$ cat src/rtl/controleur_compteur_pkg.sv
`default_nettype none
// ============================================================================
// Module      : controleur_compteur_pkg
// Description : Shared types and constants for the 0..999 counter controller.
//               etat_t      - controller states (encoding is visible on Etat)
//               LARGEUR     - signed width of the counter datapath
//               VAL_MAX_DEFAUT - default upper legal counter value
//               hors_plage  - 1 when a value lies outside 0..vmax
// Revision    : 1.0 - initial release
// ============================================================================
package controleur_compteur_pkg;

    localparam int LARGEUR        = 12;
    localparam int VAL_MAX_DEFAUT = 999;

    typedef enum logic [1:0] {
        IDLE   = 2'd0,
        HAUT   = 2'd1,
        BAS    = 2'd2,
        DEFAUT = 2'd3
    } etat_t;

    function automatic logic hors_plage(
        input logic signed [LARGEUR-1:0] val,
        input logic signed [LARGEUR-1:0] vmax
    );
        return (val < 0) || (val > vmax);
    endfunction

endpackage
`default_nettype wire

$ cat src/rtl/controleur_compteur_diviseur_tick.sv
`default_nettype none
// ============================================================================
// Module      : diviseur_tick
// Description : Step prescaler. Counts 0..TICK_DIV-1 while actif is high and
//               raises tick during the cycle the count equals TICK_DIV-1.
//   clk     in  : clock, rising edge
//   rst_n   in  : asynchronous active-low reset
//   effacer in  : synchronous clear, forces the count back to 0
//   actif   in  : counting enable (controller is stepping up or down)
//   tick    out : one-cycle step request (combinational from the count)
// Revision    : 1.0 - initial release
// ============================================================================
module diviseur_tick #(
    parameter int TICK_DIV = 4
) (
    input  logic clk,
    input  logic rst_n,
    input  logic effacer,
    input  logic actif,
    output logic tick
);

    localparam int         LARG    = (TICK_DIV > 1) ? $clog2(TICK_DIV) : 1;
    localparam logic [LARG-1:0] DERNIER = LARG'(TICK_DIV - 1);

    logic [LARG-1:0] compte;

    assign tick = actif && (compte == DERNIER);

    always_ff @(posedge clk or negedge rst_n) begin
        if (!rst_n) begin
            compte <= '0;
        end else if (effacer || !actif || tick) begin
            compte <= '0;
        end else begin
            compte <= compte + 1'b1;
        end
    end

endmodule
`default_nettype wire

$ cat src/rtl/controleur_compteur.sv
`default_nettype none
// ============================================================================
// Module      : controleur_compteur
// Description : Sequencing controller for the 0..VAL_MAX up/down counter.
//               Arbitrates Effacer > Charger > direction buttons, steps the
//               counter every TICK_DIV cycles, saturates or wraps at limits
//               and flags loaded values outside the legal range.
//   Clk                in  : clock, rising edge
//   Reset_n            in  : asynchronous active-low reset
//   BoutonHaut         in  : level, hold to count up
//   BoutonBas          in  : level, hold to count down
//   Charger            in  : load strobe
//   ValeurCharge       in  : signed value loaded on Charger
//   Effacer            in  : clear strobe
//   Compteurs          out : registered signed counter value
//   CompteursHorsPlage out : registered, Compteurs outside 0..VAL_MAX
//   Limite             out : registered pulse on a step that hits a limit
//   Etat               out : current state encoding
// Revision    : 1.0 - initial release
// ============================================================================
module controleur_compteur
    import controleur_compteur_pkg::*;
#(
    parameter int TICK_DIV = 4,
    parameter int VAL_MAX  = VAL_MAX_DEFAUT,
    parameter bit WRAP     = 1'b0
) (
    input  logic                      Clk,
    input  logic                      Reset_n,
    input  logic                      BoutonHaut,
    input  logic                      BoutonBas,
    input  logic                      Charger,
    input  logic signed [LARGEUR-1:0] ValeurCharge,
    input  logic                      Effacer,
    output logic signed [LARGEUR-1:0] Compteurs,
    output logic                      CompteursHorsPlage,
    output logic                      Limite,
    output logic [1:0]                Etat
);

    localparam logic signed [LARGEUR-1:0] MAXV = LARGEUR'(VAL_MAX);

    etat_t                      etat;
    etat_t                      etat_suiv;
    logic                       actif;
    logic                       tick;
    logic                       pas;
    logic                       raz_diviseur;
    logic signed [LARGEUR-1:0]  valeur_suiv;
    logic                       limite_suiv;
    logic                       hors_plage_suiv;

    // State register
    always_ff @(posedge Clk or negedge Reset_n) begin
        if (!Reset_n) begin
            etat <= IDLE;
        end else begin
            etat <= etat_suiv;
        end
    end

    // Next-state logic: clear beats load beats the buttons; DEFAUT only
    // leaves through a clear or a load.
    always_comb begin
        etat_suiv = etat;
        if (Effacer) begin
            etat_suiv = IDLE;
        end else if (Charger) begin
            etat_suiv = hors_plage(ValeurCharge, MAXV) ? DEFAUT : IDLE;
        end else if (etat != DEFAUT) begin
            case ({BoutonHaut, BoutonBas})
                2'b10:   etat_suiv = HAUT;
                2'b01:   etat_suiv = BAS;
                default: etat_suiv = IDLE;
            endcase
        end
    end

    // State outputs
    always_comb begin
        actif = (etat == HAUT) || (etat == BAS);
        Etat  = etat;
    end

    // Any state change (including a reversal) or a load/clear restarts the
    // prescaler so the next step lands TICK_DIV cycles later.
    assign raz_diviseur = Effacer || Charger || (etat_suiv != etat);

    diviseur_tick #(
        .TICK_DIV (TICK_DIV)
    ) u_diviseur (
        .clk     (Clk),
        .rst_n   (Reset_n),
        .effacer (raz_diviseur),
        .actif   (actif),
        .tick    (tick)
    );

    // A step is only taken when the controller stays in its direction.
    assign pas = tick && (etat_suiv == etat) && !Effacer && !Charger;

    // Counter datapath
    always_comb begin
        valeur_suiv = Compteurs;
        limite_suiv = 1'b0;
        if (Effacer) begin
            valeur_suiv = '0;
        end else if (Charger) begin
            valeur_suiv = ValeurCharge;
        end else if (pas && (etat == HAUT)) begin
            if (Compteurs >= MAXV) begin
                limite_suiv = 1'b1;
                valeur_suiv = WRAP ? '0 : MAXV;
            end else begin
                valeur_suiv = Compteurs + 12'sd1;
            end
        end else if (pas && (etat == BAS)) begin
            if (Compteurs <= 12'sd0) begin
                limite_suiv = 1'b1;
                valeur_suiv = WRAP ? MAXV : '0;
            end else begin
                valeur_suiv = Compteurs - 12'sd1;
            end
        end
        hors_plage_suiv = hors_plage(valeur_suiv, MAXV);
    end

    always_ff @(posedge Clk or negedge Reset_n) begin
        if (!Reset_n) begin
            Compteurs          <= '0;
            CompteursHorsPlage <= 1'b0;
            Limite             <= 1'b0;
        end else begin
            Compteurs          <= valeur_suiv;
            CompteursHorsPlage <= hors_plage_suiv;
            Limite             <= limite_suiv;
        end
    end

endmodule
`default_nettype wire

$ cat config.mk
export PLATFORM = asap7
export DESIGN_NAME = controleur_compteur
export DESIGN_NICKNAME = d
export VERILOG_FILES = /design/src/rtl/controleur_compteur_pkg.sv /design/src/rtl/controleur_compteur_diviseur_tick.sv /design/src/rtl/controleur_compteur.sv
export SDC_FILE = /design/constraint.sdc
export NUM_CORES = 1
export LEC_CHECK = 0
export BUFFER_PORTS_ARGS = -buffer_cell BUFx2_ASAP7_75t_R
export CAP_MARGIN = 0
export CORE_MARGIN = 1
export CORE_UTILIZATION = 55
export CORNER = WC
export DETAILED_ROUTE_END_ITERATION = 16
export PLACE_DENSITY = 0.87
export SLEW_MARGIN = 5
export SYNTH_ARGS = -nofsm -noshare
export SYNTH_HDL_FRONTEND = slang
export SYNTH_SLANG_ARGS = --single-unit
$ cat constraint.sdc
# times in ps, capacitances in fF
create_clock -name Clk -period 1090 [get_ports Clk]
set_input_delay 218 -clock Clk [delete_from_list [all_inputs] [get_ports Clk]]
set_output_delay 218 -clock Clk [all_outputs]
set_load 5 [all_outputs]
$ cat asap7_excerpts/config.mk
# From asap7/config.mk (excerpt)
# The design's config.mk overrides what is set with ?=.
export DONT_USE_CELLS          = *x1p*_ASAP7* *xp*_ASAP7*
export DONT_USE_CELLS          += SDF* ICG*
export IO_PLACER_H             ?= M4
export IO_PLACER_V             ?= M5
export MIN_ROUTING_LAYER       ?= M2
export MIN_CLK_ROUTING_LAYER   ?= M4
export MAX_ROUTING_LAYER       ?= M7
$ cat asap7_excerpts/tech.lef
# From asap7/lef/asap7_tech_1x_201209.lef (excerpt)
LAYER M2
  TYPE ROUTING ;
  DIRECTION HORIZONTAL ;
  WIDTH 0.018 ;
  PITCH 0.045 0.036 ;
END M2
LAYER M3
  TYPE ROUTING ;
  DIRECTION VERTICAL ;
  PITCH 0.036 ;
  WIDTH 0.018 ;
END M3
LAYER M4
  TYPE ROUTING ;
  DIRECTION HORIZONTAL ;
  PITCH 0.048 ;
  WIDTH 0.024 ;
END M4
LAYER M5
  TYPE ROUTING ;
  DIRECTION VERTICAL ;
  PITCH 0.048 ;
  WIDTH 0.024 ;
END M5
LAYER M6
  TYPE ROUTING ;
  DIRECTION HORIZONTAL ;
  PITCH 0.064 ;
  WIDTH 0.032 ;
END M6
LAYER M7
  TYPE ROUTING ;
  DIRECTION VERTICAL ;
  PITCH 0.064 ;
  WIDTH 0.032 ;
  TYPE ROUTING ;
  DIRECTION VERTICAL ;
END M7
# From asap7/lef/asap7sc7p5t_28_R_1x_220121a.lef (excerpt)
SITE asap7sc7p5t
  CLASS CORE ;
  SIZE 0.054 BY 0.270 ;
END asap7sc7p5t
$ cat asap7_excerpts/setRC.tcl
# From asap7/setRC.tcl (excerpt)
# Resistance in kohm and capacitance in fF, per um of wire. Final timing uses extracted values instead.
set_layer_rc -layer M2 -resistance 4.62311E-02 -capacitance 1.84542E-01
set_layer_rc -layer M3 -resistance 3.63251E-02 -capacitance 1.53955E-01
set_layer_rc -layer M4 -resistance 2.03083E-02 -capacitance 1.89434E-01
set_layer_rc -layer M5 -resistance 1.93005E-02 -capacitance 1.71593E-01
set_layer_rc -layer M6 -resistance 1.18619E-02 -capacitance 1.76146E-01
set_layer_rc -layer M7 -resistance 1.25311E-02 -capacitance 1.47030E-01
set_wire_rc -signal -resistance 3.23151E-02 -capacitance 1.73323E-01
set_wire_rc -clock -resistance 5.13971E-02 -capacitance 1.44549E-01
$ cat asap7_excerpts/cells.lib
/* Parts of the Liberty data used for synthesis and timing (excerpt, values as in the source).
   Cells: for some kinds of gate, the type with the most instances after synthesis of run 1. Some
   cells of the worst setup path after synthesis of run 1 are included. Delay tables are given for
   some arcs of that path. All files have the units and conditions of the first. Everything else is
   left out. */
/* asap7/lib/NLDM/asap7sc7p5t_AO_RVT_SS_nldm_211120.lib.gz */
library (asap7sc7p5t_AO_RVT_SS_nldm_211120) {
  delay_model : table_lookup;
  capacitive_load_unit (1,ff);
  leakage_power_unit : "1pW";
  time_unit : "1ps";
  voltage_unit : "1V";
  nom_temperature : 100;
  nom_voltage : 0.63;
  operating_conditions (PVT_0P63V_100C) {
    process : 1;
    temperature : 100;
    voltage : 0.63;
  }
  lu_table_template (delay_template_7x7_x1) {
    variable_1 : input_net_transition;
    variable_2 : total_output_net_capacitance;
  }
  cell (AO21x1_ASAP7_75t_R) {
    area : 0.08748;
    leakage_power () {
      value : 1595.57;
    }
    pin (Y) {
      direction : output;
      function : "(A1 * A2) + (B)";
    }
    pin (A1) {
      direction : input;
      capacitance : 0.514506;
      rise_capacitance : 0.514506;
      fall_capacitance : 0.50706;
    }
    pin (A2) {
      direction : input;
      capacitance : 0.528252;
      rise_capacitance : 0.528014;
      fall_capacitance : 0.528252;
    }
    pin (B) {
      direction : input;
      capacitance : 0.529141;
      rise_capacitance : 0.525341;
      fall_capacitance : 0.529141;
    }
  }
  cell (AOI211x1_ASAP7_75t_R) {
    area : 0.17496;
    pin (Y) {
      direction : output;
      function : "(!A1 * !B * !C) + (!A2 * !B * !C)";
      timing () {
        related_pin : "A1";
        timing_sense : negative_unate;
        timing_type : combinational;
        cell_fall (delay_template_7x7_x1) {
          index_1 ("5, 10, 20, 40, 80, 160, 320");
          index_2 ("0.72, 1.44, 2.88, 5.76, 11.52, 23.04, 46.08");
          values ( \
            "20.0513, 26.5574, 39.3352, 64.6079, 114.926, 215.311, 415.942", \
            "21.3369, 27.8431, 40.6464, 65.9334, 116.217, 216.664, 417.283", \
            "23.917, 30.4087, 43.3054, 68.5675, 118.867, 219.301, 419.899", \
            "29.0513, 35.7462, 48.6161, 73.9277, 124.267, 224.725, 425.278", \
            "37.3267, 45.2822, 59.1194, 84.3061, 134.562, 235.325, 435.829", \
            "50.3652, 59.7646, 76.7004, 105.448, 156.728, 257.14, 457.487", \
            "69.8661, 82.2833, 103.992, 139.109, 197.706, 300.8, 500.796" \
          );
        }
      }
    }
    pin (A1) {
      direction : input;
      capacitance : 0.760731;
      rise_capacitance : 0.758134;
      fall_capacitance : 0.760731;
    }
    pin (A2) {
      direction : input;
      capacitance : 0.842862;
      rise_capacitance : 0.833361;
      fall_capacitance : 0.842862;
    }
    pin (B) {
      direction : input;
      capacitance : 0.820116;
      rise_capacitance : 0.811382;
      fall_capacitance : 0.820116;
    }
    pin (C) {
      direction : input;
      capacitance : 0.904409;
      rise_capacitance : 0.904409;
      fall_capacitance : 0.901558;
    }
  }
}
/* asap7/lib/NLDM/asap7sc7p5t_INVBUF_RVT_SS_nldm_220122.lib.gz */
library (asap7sc7p5t_INVBUF_RVT_SS_nldm_211120) {
  lu_table_template (delay_template_7x7_x1) {
    variable_1 : input_net_transition;
    variable_2 : total_output_net_capacitance;
  }
  cell (INVx1_ASAP7_75t_R) {
    area : 0.04374;
    leakage_power () {
      value : 707.158;
    }
    pin (Y) {
      direction : output;
      function : "!A";
    }
    pin (A) {
      direction : input;
      capacitance : 0.578766;
      rise_capacitance : 0.578766;
      fall_capacitance : 0.578112;
    }
  }
  cell (INVx4_ASAP7_75t_R) {
    area : 0.08748;
    pin (Y) {
      direction : output;
      function : "!A";
      timing () {
        related_pin : "A";
        timing_sense : negative_unate;
        timing_type : combinational;
        cell_rise (delay_template_7x7_x1) {
          index_1 ("5, 10, 20, 40, 80, 160, 320");
          index_2 ("2.88, 5.76, 11.52, 23.04, 46.08, 92.16, 184.32");
          values ( \
            "9.30112, 14.0842, 23.317, 41.8386, 78.8539, 152.86, 300.86", \
            "11.1185, 15.8046, 25.1258, 43.6477, 80.6309, 154.612, 302.613", \
            "14.5135, 19.4828, 28.7898, 47.4417, 84.4313, 158.437, 306.26", \
            "19.2144, 26.0585, 36.3191, 54.8211, 92.11, 166.13, 314.061", \
            "25.3503, 34.9555, 49.2317, 70.1159, 106.984, 180.638, 328.333", \
            "33.1468, 46.2314, 66.203, 95.5096, 137.691, 211.106, 358.591", \
            "42.8763, 61.0605, 88.4635, 128.598, 187.184, 272.361, 420.526" \
          );
        }
      }
    }
    pin (A) {
      direction : input;
      capacitance : 2.17094;
      rise_capacitance : 2.17094;
      fall_capacitance : 2.16903;
    }
  }
}
/* asap7/lib/NLDM/asap7sc7p5t_OA_RVT_SS_nldm_211120.lib.gz */
library (asap7sc7p5t_OA_RVT_SS_nldm_211120) {
  cell (OA21x2_ASAP7_75t_R) {
    area : 0.10206;
    leakage_power () {
      value : 2495.68;
    }
    pin (Y) {
      direction : output;
      function : "(A1 * B) + (A2 * B)";
    }
    pin (A1) {
      direction : input;
      capacitance : 0.513005;
      rise_capacitance : 0.508331;
      fall_capacitance : 0.513005;
    }
    pin (A2) {
      direction : input;
      capacitance : 0.542924;
      rise_capacitance : 0.542924;
      fall_capacitance : 0.542145;
    }
    pin (B) {
      direction : input;
      capacitance : 0.531608;
      rise_capacitance : 0.531608;
      fall_capacitance : 0.525547;
    }
  }
}
/* asap7/lib/NLDM/asap7sc7p5t_SEQ_RVT_SS_nldm_220123.lib */
library (asap7sc7p5t_SEQ_RVT_SS_nldm_220123) {
  cell (DFFASRHQNx1_ASAP7_75t_R) {
    area : 0.37908;
    leakage_power () {
      value : 4004.39;
    }
    pin (QN) {
      direction : output;
      function : "IQN";
    }
    pin (CLK) {
      direction : input;
      capacitance : 0.433982;
      rise_capacitance : 0.433982;
      fall_capacitance : 0.433396;
    }
    pin (D) {
      direction : input;
      capacitance : 0.527811;
      rise_capacitance : 0.527811;
      fall_capacitance : 0.521693;
    }
    pin (RESETN) {
      direction : input;
      capacitance : 0.704025;
      rise_capacitance : 0.704025;
      fall_capacitance : 0.701066;
    }
    pin (SETN) {
      direction : input;
      capacitance : 1.02641;
      rise_capacitance : 1.02641;
      fall_capacitance : 1.0259;
    }
    ff (IQN,IQNN) {
      clear : "!SETN";
      clocked_on : "CLK";
      next_state : "!D";
      preset : "!RESETN";
    }
  }
}
/* asap7/lib/NLDM/asap7sc7p5t_SIMPLE_RVT_SS_nldm_211120.lib.gz */
library (asap7sc7p5t_SIMPLE_RVT_SS_nldm_211120) {
  cell (AND2x2_ASAP7_75t_R) {
    area : 0.08748;
    leakage_power () {
      value : 2258.46;
    }
    pin (Y) {
      direction : output;
      function : "(A * B)";
    }
    pin (A) {
      direction : input;
      capacitance : 0.447496;
      rise_capacitance : 0.447496;
      fall_capacitance : 0.437154;
    }
    pin (B) {
      direction : input;
      capacitance : 0.490388;
      rise_capacitance : 0.489888;
      fall_capacitance : 0.490388;
    }
  }
}
# == The excerpt's cells in the synthesized netlist of run 1 ==
# synth_cell_usage
lib_cell,n,total_area_um2
INVx1,22,0.962
DFFASRHQNx1,18,6.823
AO21x1,16,1.400
AND2x2,11,0.962
OA21x2,10,1.021
AOI211x1,4,0.700
INVx4,2,0.175
other types (37),116,13.822
all cells,199,25.865

# == Cell delays on the worst setup path before layout of run 1 ==
# No wires, ideal clock.
# synth_path_start
kind,input port to flip-flop
input_arrival_ps,218.0
# synth_path_arcs
lib_cell,arc,edges,input_slew_ps,fanout,output_load_fF,cell_delay_ps
AND4x1,D to Y,rise to rise,0.0,2,1.59,50.0
AOI211x1,A1 to Y,rise to fall,35.1,5,2.90,47.5
OR3x2,B to Y,fall to fall,71.2,4,3.52,76.2
INVx4,A to Y,fall to rise,34.8,2,1.44,14.8
AND5x2,C to Y,rise to rise,16.2,7,4.52,69.4
AO221x1,C to Y,rise to rise,47.6,1,0.45,37.8
OA211x2,A1 to Y,rise to rise,17.9,1,1.12,40.1
BUFx6f,A to Y,rise to rise,20.3,2,1.00,23.7
AND5x1,E to Y,rise to rise,9.1,1,0.95,61.1
AO31x2,A2 to Y,rise to rise,28.6,1,0.53,32.6
# synth_path_end
arrival_time_ps,671.1
t_required_ps,1055.6
setup_slack_ps,384.5

==> flow_metrics.py, run 1 <==
metrics = {
    "run_status": {
        "status": "completed",
    },
    "pwr": {
        "p_sw_frac": 0.393,
        "p_comb_frac": 0.395,
        "pwr-share-clk": 0.262,
        "p_leak_nw": 299,
        "fin_total_pwr_mw": 0.0369,
        "intPower_mw": 0.0221,
        "ir_drop_mv": 0.433,
        "netSwitchingPower_mw": 0.0145,
        "p_per_area_mw_per_mm2": 1250,
        "power_frac_seq": 0.344,
    },
    "synthesis": {
        "async_reset_ff_frac": 1.00,
        "postSynthCellCount": 199,
        "yosysWarnings": 1,
        "syn_area_per_cell_um2": 0.130,
        "ys_ff_latch": 18,
        "yosysSeqAreaShare": 0.264,
        "ys_types": 44,
        "ys.flop_type": "DFFASRHQNx1",
        "synth_area_um2": 25.9,
    },
    "detailed_routing": {
        "drt-wirelength-per-cell_um": 1.97,
        "vias": 2101,
        "viasPerCell": 7.27,
        "ant_nets": 0,
        "drc": 0,
        "firstDrtPassIters": 3,
        "drt_wl_total_um": 568,
        "drt_iter0_markers": 105,
    },
    "worst_setup_path": {
        "critPathSlowestCell": "AND5x2",
        "crit_start": "Charger",
        "critPathTopFamily": "simple AND/OR/NAND/NOR gates",
        "max_stage_delay_ps": 93,
        "critical_path.cell_chain": "BUFx2 -> INVx4 -> OA211x2 -> OR3x2 -> INVx4 -> AND5x2 -> AO221x1 -> OA211x2 -> AND5x1 -> AO31x2",
        "worstPathArrival_ps": 742,
        "crit_path_end_kind": "flop",
        "path_class": "in -> reg",
        "worstPathMaxFanout": 16,
        "cp_num_buf_inv": 3,
        "required_ps": 1132,
        "start_kind": "input port",
        "worstReg2RegStart": "Etat[0]$_DFF_PN0_",
    },
    "timing": {
        "rsz0062_at_grt": "no",
        "setup_viol": 0,
        "slew_viol_final": 0,
        "tightest_slew_ps": 126,
        "period_share": 0.642,
        "worst_slack_ps": 391,
        "fin_skew_ps": 6.75,
        "fin_hold_ws_ps": 124,
        "fin_crit_ps": 699,
        "maxSlewHeadroom": 0.607,
        "fmax_ghz": 1.43,
        "hold_viol": 0,
        "finalSetupTns_ps": 0,
    },
    "clocking": {
        "cts_resized": 0,
        "cts_inserted_buffers": 3,
        "cts_tree": "built",
        "clk_path_buf_depth": 2,
        "path_clk_slew_ps": 49,
        "h-tree-depth": 1,
        "cts_sinks": 18,
        "clk_latency_ps": 70,
        "cts_hold_buf": 0,
        "clockRootBuffer": "BUFx2",
        "post-cts-setup-buffers": 0,
    },
    "cells_and_area": {
        "drive_gt1_frac": 0.423,
        "n_antenna_cell": 0,
        "stdcell_area_um2": 29.5,
        "area_growth_syn_to_layout_pct": 14.0,
        "final_nets": 258,
        "instances_no_fill": 289,
        "final_core_util": 0.642,
    },
    "hold_path": {
        "hold_class": "reg -> reg",
        "hp-start": "u_diviseur.compte[0]$_DFF_PN0_",
    },
    "grt": {
        "grt_pass1_wl_um": 906,
        "grt_usage": 0.0924,
        "grt_max_degree": 19,
        "grt_overflow": 0,
        "grt_pass1_vias": 1899,
    },
    "floorplan": {
        "fp-row-count": 25,
        "die-width_um": 8.86,
        "pin_count": 34,
        "initial_core_util": 0.563,
        "core_um2": 45.9,
        "dieArea_um2": 78.4,
        "die_height_um": 8.86,
    },
    "placed_design": {
        "hpwl_um": 448,
        "post-place-ws_ps": 319,
        "io_buffers": 33,
        "placed_cells": 285,
        "globalplace.congestion": 0.530,
        "postPlaceCellArea_um2": 29.1,
    },
    "job": {
        "max_cap_violations": 0,
    },
}
-- synth_stat cells, types with 4 or more instances --
master | instances | area [um2]
AO221x1 | 7 | 1.02
OR5x1 | 4 | 0.467
AOI211x1 | 4 | 0.700
OR2x2 | 8 | 0.700
AO21x1 | 16 | 1.40
OA21x2 | 10 | 1.02
AO31x2 | 4 | 0.933
AND2x2 | 11 | 0.962
XNOR2x2 | 7 | 1.12
OA211x2 | 7 | 0.816
AND4x1 | 6 | 0.612
AOI21x1 | 6 | 0.700
OR3x1 | 9 | 0.787
DFFASRHQNx1 | 18 | 6.82
BUFx2 | 7 | 0.510
AND5x1 | 4 | 0.467
INVx1 | 22 | 0.962
AND3x1 | 8 | 0.700
-- cells by family (layout without fill, tap and decap cells) --
group	count (synthesis)	after routing	synth area share
AO/OA/AOI/OAI	62	62	0.301
XOR/XNOR	10	10	0.0626
buffers and inverters	40	63	0.102
flip-flops	18	18	0.264
other	1	18	0.00169
AND/OR/NAND/NOR	68	68	0.269
-- cell type report --
| cell class | count | area (um2) |
|---|---|---|
| Tap cell | 50 | 1.46 |
| Fill cell | 258 | 16.4 |
| Sequential cell | 18 | 6.82 |
| Clock buffer | 4 | 0.394 |
| Timing Repair Buffer | 33 | 2.41 |
| Multi-Input combinational cell | 140 | 16.4 |
| Tie cell | 18 | 0.787 |
| Inverter | 26 | 1.27 |
-- registers in the layout (all words and copies together) (netlist names) --
signal	cells
CompteursHorsPlage	1
Limite	1
Etat	2
Compteurs	12
u_diviseur.compte	2
-- per-layer routing --
layer / up-vias / wire [um] / GRT usage
M7: - / 0 / 0
M6: 0 / 0 / 0
M5: 0 / 14 / 0.0244
M4: 16 / 83 / 0.0243
M3: 169 / 278 / 0.189
M2: 1126 / 191 / 0.209
M1: 790 / - / -
-- cell usage in the layout, fill, tap and decap left out, types with 7 or more instances in the layout --
cell / n
TIEHIx1: 18
AO221x1: 7
OR3x1: 9
DFFASRHQNx1: 18
AND2x2: 11
XNOR2x2: 7
BUFx2: 36
OR2x2: 8
OA211x2: 7
INVx1: 22
AO21x1: 16
AND3x1: 8
OA21x2: 10
-- power by group through the flow --
stage	Sequential, mW	Clock (mW)	Combinational (mW)
finish	0.0127	0.00967	0.0146
global route	0.0128	0.0104	0.0151
CTS	0.0127	0.00968	0.0145
detailed placement	0.0130	0	0.0144
global placement	0.0130	0	0.0144
floorplan	0.0124	0	0.0123
-- final timing paths --
path,slack (ps),endpoint,cells past startpoint
worst max register to register,440,CompteursHorsPlage$_DFF_PN0_,9
max in group asynchronous,901,u_diviseur.compte[1]$_DFF_PN0_,1
worst min-delay path,124,u_diviseur.compte[0]$_DFF_PN0_,1
worst min register to register,124,u_diviseur.compte[0]$_DFF_PN0_,1
min in group asynchronous,154,Compteurs[5]$_DFF_PN0_,1
worst max-delay path,391,CompteursHorsPlage$_DFF_PN0_,10
No activity file was read; power rests on OpenSTA's default activity.
==> inputs of run 2 (changes only) <==
--- a/config.mk
+++ b/config.mk
@@ -8,7 +8,7 @@
 export BUFFER_PORTS_ARGS = -buffer_cell BUFx2_ASAP7_75t_R
 export CAP_MARGIN = 0
 export CORE_MARGIN = 1
-export CORE_UTILIZATION = 55
+export CORE_UTILIZATION = 52
 export CORNER = WC
 export DETAILED_ROUTE_END_ITERATION = 16
 export PLACE_DENSITY = 0.87
==> constraint.sdc (replaced) <==
# times in ps, capacitances in fF
create_clock -name Clk -period 630 [get_ports Clk]
set_input_delay 126 -clock Clk [delete_from_list [all_inputs] [get_ports Clk]]
set_output_delay 126 -clock Clk [all_outputs]
set_load 5 [all_outputs]
==> run 2 against run 1 <==
  * Sequential power grew 61%
  * Utilization grew 1.6 points
  * Die area grew 4.5%
  * Via count grew 4.6%
  * Hold slack lost 60 ps
  * Global-route usage is essentially flat
  * Register-to-register slack lost 400 ps
  * Sequential cell count is the same
  * Clock skew shrank 0.43 ps
  * First-iteration DRC count shrank 24%
  * Clock-buffer cell count is the same
  * Non-clock buffer count grew 23
  * Largest cell class unchanged
  * Largest power group unchanged
  * Highest routed layer unchanged
==> flow_metrics.py, run 2 (synthesized netlist as in run 1, its figures left out) <==
metrics = {
    "run_status": {
        "status": "completed",
    },
    "clocking": {
        "cts_hold_buf": 0,
        "clockRootBuffer": "BUFx2",
        "cts_sinks": 18,
        "clk_path_buf_depth": 2,
        "clk_latency_ps": 68,
        "path_clk_slew_ps": 51,
        "cts_inserted_buffers": 3,
        "h-tree-depth": 1,
        "cts_tree": "built",
        "cts_resized": 0,
        "post-cts-setup-buffers": 0,
    },
    "worst_setup_path": {
        "worstPathMaxFanout": 10,
        "path_class": "reg -> reg",
        "required_ps": 678,
        "crit_path_end_kind": "flop",
        "start_kind": "flop",
        "worstPathArrival_ps": 634,
    },
    "placed_design": {
        "io_buffers": 33,
        "postPlaceCellArea_um2": 30.8,
        "globalplace.congestion": 0.572,
        "hpwl_um": 467,
    },
    "cells_and_area": {
        "fill_cells": 272,
        "area_growth_syn_to_layout_pct": 20.5,
        "largest_reg_flops": 12,
        "multi_input_area_um2": 16.4,
        "n_antenna_cell": 0,
        "regArea_um2": 6.82,
        "final_nets": 281,
        "final_cell_mix": "BUFx2, INVx1, DFFASRHQNx1, TIEHIx1, AO21x1",
        "layout.cells.most_common": "BUFx2",
        "top_register": "Compteurs",
        "final_core_util": 0.658,
        "stdcell_area_um2": 31.2,
        "drive_gt1_frac": 0.473,
    },
    "floorplan": {
        "fp-row-count": 25,
        "core_um2": 47.4,
        "pin_count": 34,
        "initial_core_util": 0.546,
        "die-width_um": 9.05,
        "die_height_um": 9.05,
        "dieArea_um2": 81.9,
    },
    "detailed_routing": {
        "drt_wl_total_um": 582,
        "drt-wirelength-per-cell_um": 1.87,
        "firstDrtPassIters": 4,
        "viasPerCell": 7.04,
        "ant_nets": 0,
        "vias": 2198,
        "drc": 0,
        "drt_iter0_markers": 80,
    },
    "pwr": {
        "ir_drop_mv": 0.570,
        "p_leak_nw": 332,
        "p_per_area_mw_per_mm2": 2090,
    },
    "grt": {
        "grt_max_degree": 19,
        "grt_pass1_vias": 2006,
        "grt_pass1_wl_um": 942,
        "grt_usage": 0.0927,
        "grt_overflow": 0,
    },
    "timing": {
        "fmax_ghz": 1.70,
        "maxSlewHeadroom": 0.608,
        "tightest_slew_ps": 125,
        "setup_viol": 0,
        "fin_hold_ws_ps": 64.0,
        "fin_skew_ps": 6.31,
        "rsz0062_at_grt": "no",
        "slew_viol_final": 0,
        "period_share": 0.931,
        "fin_crit_ps": 587,
        "hold_viol": 0,
    },
    "hold_path": {
        "hold_class": "in -> async",
    },
    "job": {
        "max_cap_violations": 0,
    },
}
run 2: cell count changes in the layout (fill, tap and decap cells not counted):
cell / change
BUFx2: +23
run 2: power breakdown:
part           internal (mW)  leakage (nW)  switching (mW)
Clock                0.00800          6.13         0.00855
Combinational         0.0123           289          0.0154
Sequential            0.0191          36.8         0.00132
Total                 0.0394           332          0.0253
run 2: final timing paths:
path	end	slack [ps]	cells after the start	from
min reg2reg	u_diviseur.compte[0]$_DFF_PN0_	124	1	u_diviseur.compte[0]$_DFF_PN0_
min in group Clk	Compteurs[1]$_DFF_PN0_	78	2	ValeurCharge[1]
max in group asynchronous	Compteurs[5]$_DFF_PN0_	529	1	Reset_n
max reg2reg	CompteursHorsPlage$_DFF_PN0_	43	9	Etat[1]$_DFF_PN0_
min	Compteurs[2]$_DFF_PN0_	64	1	Reset_n
max	CompteursHorsPlage$_DFF_PN0_	43	9	Etat[1]$_DFF_PN0_
run 2: critical path, stage by stage, from the launching register on:
cell and delay [ps]:
DFFASRHQNx1 105, OR2x2 43, OA211x2 63, OR3x2 70, INVx4 16, AND5x2 80, AO221x1 44, OA211x2 42
AND5x1 65, AO31x2 35
run 2: area by class of cell:
cell class / instances / share of cell area
inverter: 26 / 0.0407
timing repair buffer: 56 / 0.131
tap: 50 / 0.0468
clock buffer: 4 / 0.0126
tie: 18 / 0.0253
sequential: 18 / 0.219
multi-input combinational: 140 / 0.525
run 2: through the flow:
stage	setup slack, ps	power, mW	TNS, ps	cells
final	43.3	0.0650	0	312
after global routing	34.8	0.0671	0	312
after CTS	46.3	0.0651	0	312
after detailed placement	-1.75	0.0488	-1.75	308
after global placement	3.38	0.0487	0	308
after floorplan	16.5	0.0425	0	216
run 2: routing by layer:
layer	vias up	wire, um	GRT usage
M1	835	-	-
M2	1160	209	0.227
M3	186	268	0.175
M4	17	83	0.0202
M5	0	20	0.0303
M6	0	0	0
M7	-	0	0
==> inputs of run 3 (changes only) <==
--- a/config.mk
+++ b/config.mk
@@ -5,7 +5,7 @@
 export SDC_FILE = /design/constraint.sdc
 export NUM_CORES = 1
 export LEC_CHECK = 0
-export BUFFER_PORTS_ARGS = -buffer_cell BUFx2_ASAP7_75t_R
+export BUFFER_PORTS_ARGS = -buffer_cell BUFx4_ASAP7_75t_R
 export CAP_MARGIN = 0
 export CORE_MARGIN = 1
 export CORE_UTILIZATION = 52
==> run 3 against run 2 <==
  * Maximum frequency increased by 1.3%
  * First-iteration DRC count decreased by 35%
  * Sequential share of layout area decreased by 0.73 points
  * Power decreased by 3.5%
  * Clock power decreased by 27%
  * Clock skew increased by 0.20 ps
  * Global-route usage increased by 0.25 points
  * Critical endpoint unchanged
==> flow_metrics.py, run 3 (synthesized netlist as in run 1, its figures left out) <==
metrics = {
    "run_status": {
        "status": "completed",
    },
    "pwr": {
        "p_sw_frac": 0.401,
        "power_frac_seq": 0.325,
        "p_per_area_mw_per_mm2": 1950,
        "ir_drop_mv": 0.591,
        "p_leak_nw": 367,
        "intPower_mw": 0.0372,
        "pwr-share-clk": 0.192,
        "netSwitchingPower_mw": 0.0252,
        "p_comb_frac": 0.482,
    },
    "detailed_routing": {
        "wl_m3_um": 298,
        "ant_nets": 0,
        "vias": 2234,
        "wl_m2_um": 199,
        "wl_m4_um": 92,
        "drt_iter0_markers": 52,
        "viasPerCell": 7.09,
        "drc": 0,
        "firstDrtPassIters": 4,
        "drt_wl_total_um": 606,
        "drt-wirelength-per-cell_um": 1.92,
    },
    "hold_path": {
        "hold_class": "in -> async",
    },
    "cells_and_area": {
        "layout.cells.most_common": "BUFx4",
        "instances_no_fill": 315,
        "stdcell_area_um2": 32.3,
        "final_nets": 285,
        "final_cell_mix": "BUFx4, BUFx2, INVx1, DFFASRHQNx1, TIEHIx1",
        "n_antenna_cell": 0,
        "top_register": "Compteurs",
        "fill_cells": 240,
        "drive_gt1_frac": 0.479,
        "largest_reg_flops": 12,
        "area_growth_syn_to_layout_pct": 24.7,
        "regArea_um2": 6.82,
        "multi_input_area_um2": 16.4,
    },
    "timing": {
        "hold_viol": 0,
        "setup_viol": 0,
        "worst_slack_ps": 50.8,
        "fin_crit_ps": 579,
        "slew_viol_final": 0,
        "fmax_ghz": 1.73,
        "rsz0062_at_grt": "no",
        "finalSetupTns_ps": 0,
        "tightest_slew_ps": 109,
        "period_share": 0.919,
        "maxSlewHeadroom": 0.659,
        "fin_skew_ps": 6.52,
    },
    "clocking": {
        "cts_sinks": 18,
        "h-tree-depth": 1,
        "clk_path_buf_depth": 2,
        "cts_resized": 0,
        "clk_latency_ps": 67,
        "cts_inserted_buffers": 3,
        "post-cts-setup-buffers": 0,
        "cts_tree": "built",
        "path_clk_slew_ps": 50,
        "clockRootBuffer": "BUFx2",
        "cts_hold_buf": 0,
    },
    "floorplan": {
        "initial_core_util": 0.546,
        "die-width_um": 9.05,
        "core_um2": 47.4,
        "fp-row-count": 25,
        "pin_count": 34,
        "die_height_um": 9.05,
        "dieArea_um2": 81.9,
    },
    "worst_setup_path": {
        "r2r-end": "CompteursHorsPlage$_DFF_PN0_",
        "max_stage_delay_ps": 102,
        "worstPathArrival_ps": 622,
        "crit_top_cell": "OA211x2",
        "cp_num_buf_inv": 1,
        "worstPathMaxFanout": 9,
        "critPathSlowestCell": "DFFASRHQNx1",
        "required_ps": 673,
        "start_kind": "flop",
        "worstReg2RegStart": "Etat[0]$_DFF_PN0_",
        "rr_worst_depth": 9,
        "critical_path.cell_chain": "OR2x2 -> OA211x2 -> OR3x2 -> INVx4 -> AND5x2 -> AO221x1 -> OA211x2 -> AND5x1 -> AO31x2",
        "reg2reg_slack_ps": 51,
        "path_class": "reg -> reg",
        "critPathTopFamily": "simple AND/OR/NAND/NOR gates",
        "crit_path_end_kind": "flop",
    },
    "placed_design": {
        "post-place-ws_ps": -10.6,
        "postPlaceCellArea_um2": 32.0,
        "globalplace.congestion": 0.578,
        "hpwl_um": 480,
        "io_buffers": 33,
        "placed_cells": 312,
    },
    "grt": {
        "grt_usage": 0.0953,
        "grt_pass1_wl_um": 970,
        "grt_max_degree": 19,
        "grt_overflow": 0,
        "grt_pass1_vias": 2057,
    },
    "job": {
        "max_cap_violations": 0,
    },
}
-- run 3: cell types whose count changed in the layout (fill, tap and decap cells not counted), sizes merged --
cell,delta
BUF,+3
-- run 3: routing by layer --
layer,vias up,part of all wire,track usage
M2,1176,0.33,0.215
M7,-,0,0
M6,0,0,0
M1,842,-,-
M5,0,0.026,0.0260
M4,19,0.15,0.0212
M3,197,0.49,0.199
-- run 3: metrics by stage --
stage          power (mW)  hold slack, ps  utilization
3_3_place_gp       0.0508             122        0.676
3_5_place_dp       0.0509             124        0.676
4_1_cts            0.0627            58.7        0.681
2_1_floorplan      0.0425            97.8            -
6_report           0.0627            57.8        0.681
5_1_grt            0.0647            56.3        0.681
-- run 3: power by group through the flow --
stage / Combinational, mW / Clock [mW] / Sequential [mW]
6_report: 0.0303 / 0.0121 / 0.0204
5_1_grt: 0.0314 / 0.0128 / 0.0205
4_1_cts: 0.0301 / 0.0122 / 0.0204
3_5_place_dp: 0.0299 / 0 / 0.0210
3_3_place_gp: 0.0298 / 0 / 0.0209
2_1_floorplan: 0.0211 / 0 / 0.0213
-- run 3: layout make-up --
class | count | share of cell area
inverter | 26 | 0.0393
clock buffer | 3 | 0.00678
multi-input combinational | 140 | 0.507
timing repair buffer | 60 | 0.165
tie | 18 | 0.0244
tap | 50 | 0.0452
sequential | 18 | 0.212
-- run 3: worst max-delay path by stage --
stage          slack, ps  depth (start not counted)               from                      endpoint
2_1_floorplan         16                         10    ValeurCharge[7]  CompteursHorsPlage$_DFF_PN0_
3_3_place_gp          -5                         10    ValeurCharge[7]  CompteursHorsPlage$_DFF_PN0_
3_5_place_dp         -11                         10    ValeurCharge[7]  CompteursHorsPlage$_DFF_PN0_
4_1_cts               52                          9  Etat[0]$_DFF_PN0_  CompteursHorsPlage$_DFF_PN0_
5_1_grt               42                          9  Etat[0]$_DFF_PN0_  CompteursHorsPlage$_DFF_PN0_
6_report              51                          9  Etat[0]$_DFF_PN0_  CompteursHorsPlage$_DFF_PN0_
-- run 3: worst reg2reg max path, stage delays in order (launching register included) --
cell and delay (ps):
DFFASRHQNx1 102, OR2x2 44, OA211x2 64, OR3x2 70, INVx4 17, AND5x2 76, AO221x1 43, OA211x2 42
AND5x1 65, AO31x2 34
